==> config.mk <==
export PLATFORM = ihp-sg13g2
export DESIGN_NAME = dsp_mac_sequencer
export DESIGN_NICKNAME = d
export VERILOG_FILES = /design/src/rtl/dsp_mac_sequencer.sv
export SDC_FILE = /design/constraint.sdc
export NUM_CORES = 1
export LEC_CHECK = 0
export BUFFER_PORTS_ARGS = -buffer_cell sg13g2_buf_4
export CAP_MARGIN = 20
export CORE_UTILIZATION = 46
export DETAILED_ROUTE_END_ITERATION = 12
export GPL_TIMING_DRIVEN = 0
export HOLD_SLACK_MARGIN = 0.05
export MAX_ROUTING_LAYER = Metal4
export PLACE_DENSITY = 0.79
export SLEW_MARGIN = 20
export SYNTH_ARGS = -nofsm -noshare
export SYNTH_HDL_FRONTEND = slang
export SYNTH_SLANG_ARGS = --single-unit
==> constraint.sdc <==
create_clock -name CLK -period 1.49 [get_ports CLK]
set_input_delay 0.2235 -clock CLK [delete_from_list [all_inputs] [get_ports CLK]]
set_output_delay 0.2235 -clock CLK [all_outputs]
set_load 0.1 [all_outputs]
==> src/rtl/dsp_mac_sequencer.sv <==
// Job sequencer that streams unsigned operand pairs into a DSP48A1 slice and
// steers OPMODE/clock enables so every product lands in P exactly once.
module dsp_mac_sequencer #(
    parameter int LEN_W = 8
) (
    input  logic             CLK,
    input  logic             RST_N,
    input  logic             job_valid,
    output logic             job_ready,
    input  logic [LEN_W-1:0] job_len,
    input  logic             job_sub,
    input  logic             s_valid,
    output logic             s_ready,
    input  logic [17:0]      s_a,
    input  logic [17:0]      s_b,
    output logic [17:0]      dsp_a,
    output logic [17:0]      dsp_b,
    output logic [7:0]       dsp_opmode,
    output logic             dsp_cea,
    output logic             dsp_ceb,
    output logic             dsp_cem,
    output logic             dsp_ceopmode,
    output logic             dsp_cep,
    input  logic [47:0]      dsp_p,
    output logic             res_valid,
    input  logic             res_ready,
    output logic [47:0]      res_data,
    output logic             busy
);

    localparam logic [1:0] ST_IDLE   = 2'd0;
    localparam logic [1:0] ST_RUN    = 2'd1;
    localparam logic [1:0] ST_DRAIN  = 2'd2;
    localparam logic [1:0] ST_RESULT = 2'd3;

    logic [1:0]       state;
    logic [LEN_W-1:0] len_q;
    logic [LEN_W-1:0] cnt;
    logic             sub_q;

    logic             issue;
    logic             issue_last;

    logic             v1;
    logic             v2;
    logic             v3;
    logic             first1;
    logic             last1;
    logic             last2;
    logic             last3;

    assign job_ready  = (state == ST_IDLE);
    assign s_ready    = (state == ST_RUN);
    assign res_valid  = (state == ST_RESULT);
    assign busy       = (state != ST_IDLE);

    assign issue      = s_valid & s_ready;
    assign issue_last = issue && (cnt == (len_q - LEN_W'(1)));

    // Operands reach the slice's A1/B1 registers in the accept cycle itself.
    assign dsp_a   = issue ? s_a : 18'd0;
    assign dsp_b   = issue ? s_b : 18'd0;
    assign dsp_cea = issue;
    assign dsp_ceb = issue;

    // The first product of a job selects Z=0 so no old P leaks into the new sum.
    assign dsp_cem      = v1;
    assign dsp_ceopmode = v1;
    assign dsp_cep      = v2;
    assign dsp_opmode   = v1 ? {sub_q, 3'b000, (first1 ? 2'b00 : 2'b10), 2'b01} : 8'h00;

    always_ff @(posedge CLK or negedge RST_N) begin
        if (!RST_N) begin
            v1     <= 1'b0;
            v2     <= 1'b0;
            v3     <= 1'b0;
            first1 <= 1'b0;
            last1  <= 1'b0;
            last2  <= 1'b0;
            last3  <= 1'b0;
        end else begin
            v1     <= issue;
            first1 <= issue && (cnt == '0);
            last1  <= issue_last;
            v2     <= v1;
            last2  <= last1;
            v3     <= v2;
            last3  <= last2;
        end
    end

    always_ff @(posedge CLK or negedge RST_N) begin
        if (!RST_N) begin
            state    <= ST_IDLE;
            len_q    <= '0;
            sub_q    <= 1'b0;
            cnt      <= '0;
            res_data <= 48'd0;
        end else begin
            case (state)
                ST_IDLE: begin
                    if (job_valid) begin
                        len_q <= job_len;
                        sub_q <= job_sub;
                        cnt   <= '0;
                        if (job_len == '0) begin
                            res_data <= 48'd0;
                            state    <= ST_RESULT;
                        end else begin
                            state <= ST_RUN;
                        end
                    end
                end
                ST_RUN: begin
                    if (issue) begin
                        cnt <= cnt + LEN_W'(1);
                        if (issue_last) begin
                            state <= ST_DRAIN;
                        end
                    end
                end
                ST_DRAIN: begin
                    if (v3 && last3) begin
                        res_data <= dsp_p;
                        state    <= ST_RESULT;
                    end
                end
                default: begin
                    if (res_ready) begin
                        state <= ST_IDLE;
                    end
                end
            endcase
        end
    end

endmodule

==> results of run 1 <==
[sequential cells by signal, summed over array words and instances, names as in the netlist]
name	flops
first1	1
last2	1
sub_q	1
last3	1
cnt	8
dsp_cem	1
res_data	48
len_q	8
last1	1
dsp_cep	1
state	2
v3	1
[routing by layer]
layer	GRT usage	vias up	routed length (microns)
Metal3	0.167	85	8180
Metal4	0.000611	0	580
Metal2	0.262	1538	9540
Metal1	-	1723	-
Metal5	-	-	0
[critical path, cell delays in order (launching register included)]
cell and delay [ns]:
dfrbpq_2 0.22, nand3b_1 0.14, inv_2 0.08, buf_8 0.10, buf_16 0.07, buf_16 0.06, and2_1 0.10, buf_8 0.12
[layout make-up]
cell class | instances | area, sq um | share of cell area
Timing Repair Buffer | 250 | 3940 | 0.371
Sequential cell | 74 | 3630 | 0.342
Multi-Input combinational cell | 179 | 1950 | 0.183
Clock buffer | 17 | 392 | 0.0369
Buffer | 25 | 337 | 0.0318
Inverter | 55 | 303 | 0.0285
Tie cell | 5 | 36.3 | 0.00342
Clock inverter | 6 | 32.7 | 0.00308
[cells by family after synthesis]
group / count (synthesis) / share of synthesized area
compound gates: 60 / 0.103
xor+xnor: 13 / 0.0308
buf+inv: 82 / 0.0927
flops: 74 / 0.592
mux: 13 / 0.0385
other cells: 1 / 0.00118
simple gates: 93 / 0.142
[worst max path at each step]
stage	to	slack, ns	depth (start not counted)
after floorplan	dsp_b[11]	0.06	5
after global placement	dsp_b[1]	0.03	7
after detailed placement	dsp_b[3]	-0.37	10
after CTS	dsp_b[3]	-0.07	9
after global routing	dsp_b[10]	-0.03	7
final	dsp_a[8]	0.04	7
[cells in the mapped netlist, drive strengths merged (4+ instances only)]
cell type | instances | area share
dfrbpq | 74 | 0.59
nand4 | 4 | 0.0071
o21ai | 9 | 0.013
a22oi | 48 | 0.085
buf | 27 | 0.044
nor4 | 5 | 0.011
and2 | 40 | 0.059
nand2 | 7 | 0.0083
xnor2 | 10 | 0.024
inv | 55 | 0.049
nor2 | 14 | 0.017
nand3 | 6 | 0.0089
mux2 | 13 | 0.038
[timing repair]
item                       CTS  global route
resized for setup           69            17
setup buffers                8             7
pin swaps                   32             3
cloned                       0             0
hold endpoints to repair     2            12
setup endpoints to repair   54            54
hold buffers                 2            12
[power by group]
group | switching, W | internal [W]
clock | 0.000521 | 0.000821
sequential | 0.000174 | 0.00301
combinational | 0.00129 | 0.00105
[through the flow]
stage | power (W) | area (sq um)
floorplan | 0.00449 | 6170
global placement | 0.00503 | 8970
detailed placement | 0.00510 | 9190
CTS | 0.00682 | 10400
global route | 0.00710 | 10600
finish | 0.00686 | 10600
==> results.json, run 1 <==
{
  "drt_iter0_markers": 236,
  "clkTransAtPathRegs_ns": 0.03,
  "finalCriticalPeriod_ns": 1.45,
  "r2r_cells": 11,
  "hold_depth": 3,
  "layout_common_cells": "161 x buf_4, 72 x dfrbpq_1, 59 x inv_1",
  "grt_pass1_wl_mm": 25.6,
  "cts.path.max_buffers": 2,
  "clk_latency_ns": 0.34,
  "worstMarginPinSlew_ns": 0.302,
  "area_growth_syn_to_layout_pct": 73.2,
  "rrSetupSlack_ns": 0.12,
  "cts-htree-levels": 4,
  "drv_fanout": 1,
  "post_route_cells_drive_above_1_share": 0.409,
  "r2r_end": "res_data[19]",
  "synth_seq_area_share": 0.592,
  "ant_nets": 0,
  "first_global_vias": 3416,
  "die_area_sq_um": 22600,
  "postLayoutCoreUtil": 0.816,
  "drc_errors": 0,
  "gp_congestion": 0.771,
  "num_vias": 3346,
  "slew_violations": 0,
  "synth_area_sq_um": 6130,
  "num_antenna_cells": 0,
  "tns_ns": 0,
  "worst_slack_ns": 0.0390,
  "ys_types": 28,
  "grt.overflow.total": 0,
  "dp_hpwl_mm": 13.8,
  "hp-class": "in2reg",
  "mostFrequentLayoutCell": "buf_4",
  "syn_avg_cell_area_sq_um": 18.2,
  "setup.worst_path.start": "state[0]",
  "chipHeight_microns": 150,
  "rows": 30,
  "numPortBuffers": 193,
  "crit_path_max_fanout": 8,
  "timing.slew.headroom": 0.880,
  "outcome": "finished with violations",
  "first_pass_iters": 4,
  "drt-vias-per-instance": 5.48,
  "crit_path_end_kind": "output port",
  "pin_count": 199,
  "syn_inst": 336,
  "criticalPathCategory": "reg2out",
  "cts_buffers": 17,
  "grt_use_total": 0.145,
  "timing_hold_violations_final": 0,
  "ir_drop_mv": 5.73,
  "worst_hold_slack_ns": 0.0700,
  "fmax_ghz": 0.689,
  "skew_ns": 0.00698,
  "nWellTaps": 0,
  "cts-root-buf": "buf_4",
  "worstPathRequired_ns": 1.27,
  "rr_startpoint": "state[1]",
  "grt_max_degree": 17,
  "core_area_sq_um": 13000,
  "dp.cells": 563,
  "max-cap-violations": 0,
  "drt-total-wl_mm": 18.3,
  "rsz0062_at_grt": "true",
  "violations": "max-fanout violations",
  "synth_ff_type": "dfrbpq_1",
  "wl_per_cell_microns": 29.9,
  "cts.sinks": 74,
  "die_w_microns": 150,
  "worstHoldEndpoint": "res_data[44]",
  "p_leak_nw": 282,
  "dpl_worst_slack_ns": -0.367,
  "yosysWarnings": 1,
  "startpoint_type": "flop",
  "fillers": 456,
  "fin_crit_sh": 0.974,
  "fin_cells": 611,
  "antenna_found_initial": 0,
  "synth-seq-cells": 74,
  "initial_core_util": 0.471,
  "cts_tree": "done",
  "power.density_nw_per_um2": 646,
  "finalSetupViolations": 0,
  "final_net_count": 705,
  "cp_data_arrival_time_ns": 1.23,
  "min-delay-start": "dsp_p[44]"
}
Power figures use the tool's default switching activity.
==> run 2: changes to the inputs <==
==> constraint.sdc (replaced) <==
create_clock -name CLK -period 1.49 [get_ports CLK]
set_input_delay 0.2235 -clock CLK [delete_from_list [all_inputs] [get_ports CLK]]
set_output_delay 0.2235 -clock CLK [all_outputs]
set_load 0.05 [all_outputs]
==> results.json, run 2 (synthesis results as in run 1) <==
{
  "skew_ns": 0.00341,
  "crit_path_end_kind": "output port",
  "timing.slew.headroom": 0.882,
  "reg_top3": "res_data x48, cnt x8, len_q x8",
  "cts-htree-levels": 4,
  "drt-vias-per-instance": 5.43,
  "cts-root-buf": "buf_4",
  "grt_use_total": 0.143,
  "drv_fanout": 1,
  "cts_buffers": 17,
  "ant_nets": 0,
  "placed_area_sq_um": 9180,
  "first_global_vias": 3481,
  "wl_metal4_microns": 263,
  "cts.sinks": 74,
  "finalSetupViolations": 0,
  "drc_errors": 0,
  "die_w_microns": 150,
  "outcome": "finished with violations",
  "cp_data_arrival_time_ns": 1.26,
  "crit_path_max_fanout": 8,
  "first_pass_iters": 4,
  "core_area_sq_um": 13000,
  "chipHeight_microns": 150,
  "hp-class": "in2reg",
  "rows": 30,
  "final_area_sq_um": 10300,
  "ir_drop_mv": 16.9,
  "wl_metal3_mm": 8.27,
  "max-cap-violations": 0,
  "area_growth_syn_to_layout_pct": 67.5,
  "wl_per_cell_microns": 29.3,
  "worstPathRequired_ns": 1.27,
  "p_leak_nw": 295,
  "layout_common_cells": "170 x buf_4, 72 x dfrbpq_1, 60 x inv_1",
  "rsz0062_at_grt": "true",
  "mostFrequentLayoutCell": "buf_4",
  "final_net_count": 695,
  "dpl_worst_slack_ns": -0.321,
  "violations": "max-fanout violations",
  "pin_count": 199,
  "fillers": 471,
  "antenna_found_initial": 0,
  "dp_hpwl_mm": 13.9,
  "tns_ns": 0,
  "drt_iter0_markers": 144,
  "fmax_ghz": 0.672,
  "worstMarginPinSlew_ns": 0.296,
  "largest_reg_flops": 48,
  "clkTransAtPathRegs_ns": 0.03,
  "fin_crit_sh": 0.999,
  "grt.overflow.total": 0,
  "worst_slack_ns": 0.00176,
  "worst_hold_slack_ns": 0.0701,
  "startpoint_type": "flop",
  "grt_max_degree": 17,
  "num_vias": 3262,
  "timing_hold_violations_final": 0,
  "num_antenna_cells": 0,
  "gp_congestion": 0.794,
  "cts.path.max_buffers": 2,
  "initial_core_util": 0.471,
  "finalCriticalPeriod_ns": 1.49,
  "slew_violations": 0,
  "total_power_w": 0.00636,
  "die_area_sq_um": 22600,
  "clk_latency_ns": 0.33,
  "post_route_cells_drive_above_1_share": 0.404,
  "drt-total-wl_mm": 17.6,
  "numPortBuffers": 193,
  "cts_tree": "done",
  "nWellTaps": 0,
  "criticalPathCategory": "reg2out",
  "grt_pass1_wl_mm": 25.6,
  "regMostFlops": "res_data",
  "power.density_nw_per_um2": 619,
  "wl_metal2_mm": 9.06
}
-- run 2: cell types whose count changed in the layout (fill, tap and decap cells not counted) --
cell	delta
inv_2	-1
and2_1	+4
inv_1	+1
buf_2	-2
buf_4	+9
buf_8	-4
dlygate4sd3_1	-12
and2_2	-4
nor2_2	-1
buf_16	-4
nor2_1	+1
buf_1	+3
-- run 2: routing by layer --
metal / GRT usage / share of wire
Metal3: 0.173 / 0.47
Metal4: 0.00163 / 0.015
Metal2: 0.244 / 0.51
Metal5: - / 0
-- run 2: per-stage QoR --
step | util | cells
finish | 0.789 | 601
detailed placement | 0.706 | 564
global placement | 0.689 | 533
global route | 0.789 | 601
CTS | 0.777 | 600
floorplan | - | 340
-- run 2: power by group --
| part | internal [W] | switching, W |
|---|---|---|
| combinational | 0.000971 | 0.000873 |
| clock | 0.000820 | 0.000520 |
| sequential | 0.00301 | 0.000166 |
| total | 0.00480 | 0.00156 |
-- run 2: worst paths after layout --
kind                            startpoint            to  slack [ns]  cells past startpoint
worst max-delay path              state[1]      dsp_a[8]       0.002                      7
min in group asynchronous            RST_N  res_data[36]        0.40                      3
max in group asynchronous            RST_N   res_data[4]        0.63                      5
worst max register to register    state[1]        cnt[6]        0.08                     10
worst min register to register       last1         last2        0.20                      0
worst min-delay path              dsp_p[1]   res_data[1]        0.07                      3
-- run 2: layout make-up --
type,count,area (sq um),area share
clock buffers,17,392,0.0382
plain buffers,26,381,0.0371
repair buffers,239,3560,0.347
tie cells,5,36.3,0.00353
clock inverters,6,32.7,0.00318
inverters,55,301,0.0293
flip-flops and latches,74,3630,0.353
multi-input cells,179,1940,0.189
-- run 2: timing repair --
action,CTS,global route
setup buffers,16,4
hold endpoints to repair,0,2
pin swaps,10,15
setup endpoints to repair,58,64
hold buffers,0,2
resized for setup,48,20
-- run 2: worst max-delay path, cell delays in order (launching register included) --
cell      delay [ns]
dfrbpq_2        0.21
nand3b_1        0.18
inv_2           0.10
buf_8           0.10
buf_16          0.07
buf_16          0.06
and2_1          0.11
buf_8           0.10
==> run 3: changes to the inputs <==
PLACE_DENSITY = 0.81   (was 0.79)
==> results.json, run 3 (synthesis results as in run 1) <==
{
  "largest_reg_flops": 48,
  "final_net_count": 691,
  "rows": 30,
  "core_area_sq_um": 13000,
  "cts-root-buf": "buf_4",
  "switching_share": 0.247,
  "die_w_microns": 150,
  "pin_count": 199,
  "num_vias": 3269,
  "first_pass_iters": 4,
  "outcome": "finished with violations",
  "antenna_found_initial": 0,
  "slew_violations": 0,
  "p_sw_w": 0.00155,
  "crit_path_end_kind": "output port",
  "drt-vias-per-instance": 5.48,
  "drt_iter0_markers": 145,
  "drc_errors": 0,
  "clkTransAtPathRegs_ns": 0.03,
  "wl_per_cell_microns": 29.6,
  "placed_area_sq_um": 9180,
  "num_antenna_cells": 0,
  "timing.slew.headroom": 0.880,
  "violations": "max-fanout violations",
  "gp_congestion": 0.799,
  "regMostFlops": "res_data",
  "nWellTaps": 0,
  "power.density_nw_per_um2": 619,
  "fin_crit_sh": 0.947,
  "cts.path.max_buffers": 2,
  "ir_drop_mv": 8.73,
  "reg_top3": "res_data x48, cnt x8, len_q x8",
  "internal_power_w": 0.00475,
  "die_area_sq_um": 22600,
  "worstMarginPinSlew_ns": 0.302,
  "drv_fanout": 1,
  "hp-class": "in2reg",
  "crit_path_max_fanout": 8,
  "layout_common_cells": "170 x buf_4, 72 x dfrbpq_1, 60 x inv_1",
  "cp_data_arrival_time_ns": 1.19,
  "post_route_cells_drive_above_1_share": 0.412,
  "mostFrequentLayoutCell": "buf_4",
  "finalCriticalPeriod_ns": 1.41,
  "comb_power_share": 0.285,
  "criticalPathCategory": "reg2out",
  "cts.sinks": 74,
  "chipHeight_microns": 150,
  "worstPathRequired_ns": 1.27,
  "drt-total-wl_mm": 17.7,
  "seq_power_share": 0.503,
  "timing_hold_violations_final": 0,
  "tns_ns": 0,
  "skew_ns": 0.00281,
  "grt_max_degree": 17,
  "ant_nets": 0,
  "max-cap-violations": 0,
  "grt_use_total": 0.142,
  "power_frac_clock": 0.212,
  "cts-htree-levels": 4,
  "final_area_sq_um": 10200,
  "finalSetupViolations": 0,
  "clk_latency_ns": 0.33,
  "initial_core_util": 0.471,
  "area_growth_syn_to_layout_pct": 65.9,
  "p_leak_nw": 295,
  "cts_buffers": 17,
  "startpoint_type": "flop",
  "postLayoutCoreUtil": 0.782,
  "grt.overflow.total": 0,
  "grt_pass1_wl_mm": 25.5,
  "fmax_ghz": 0.709,
  "cts_tree": "done",
  "numPortBuffers": 193,
  "first_global_vias": 3507,
  "dp_hpwl_mm": 13.7
}
## run 3: path summary, 6_finish.rpt
path,from,end,slack (ns),cells past startpoint
min,dsp_p[8],res_data[8],0.08,3
max reg2reg,state[1],res_data[28],0.08,10
min reg2reg,last1,last2,0.19,0
min in group asynchronous,RST_N,cnt[3],0.24,2
max in group asynchronous,RST_N,res_data[32],0.92,3
max,state[1],dsp_b[12],0.08,7
## run 3: power groups by stage
stage,Sequential [W],Clock [W],Combinational (W)
floorplan,0.00316,0,0.000936
global placement,0.00319,0,0.00144
detailed placement,0.00320,0,0.00150
CTS,0.00317,0.00135,0.00173
global route,0.00320,0.00144,0.00190
finish,0.00317,0.00133,0.00180
## run 3: per-layer routing
metal | part of all wire | vias up | wire [microns] | global-route usage
Metal1 | - | 1680 | - | -
Metal2 | 0.51 | 1523 | 9030 | 0.246
Metal3 | 0.47 | 66 | 8330 | 0.172
Metal4 | 0.016 | 0 | 285 | 0
Metal5 | 0 | - | 0 | -
## run 3: layout make-up
type / count / area [sq um]
flip-flops and latches: 74 / 3630
fillers: 489 / 2840
tie cells: 5 / 36.3
inverters: 55 / 301
clock buffers: 17 / 392
clock inverters: 6 / 32.7
plain buffers: 26 / 337
repair buffers: 235 / 3490
multi-input cells: 179 / 1950
## run 3: through the flow
step	power, W	hold slack, ns	cells	setup slack, ns
3_3_place_gp	0.00462	0.185	533	0.0631
2_1_floorplan	0.00410	0.184	340	0.164
5_1_grt	0.00653	0.0495	597	-0.00944
3_5_place_dp	0.00469	0.184	563	-0.332
4_1_cts	0.00626	0.0564	593	-0.0234
6_report	0.00630	0.0755	597	0.0794
## run 3: timing repair
| item | in CTS | in global routing |
|---|---|---|
| pin swaps | 6 | 4 |
| resized for setup | 49 | 17 |
| endpoints found under the hold margin | 0 | 4 |
| hold buffers | 0 | 4 |
| setup endpoints to repair | 63 | 58 |
| setup buffers | 8 | 2 |
## run 3: critical path, stage by stage, from the launching register on
cell and delay [ns]:
dfrbpq_2 0.20, nand3b_1 0.14, inv_2 0.08, buf_8 0.09, buf_8 0.07, buf_8 0.07
and2_1 0.09, buf_4 0.12
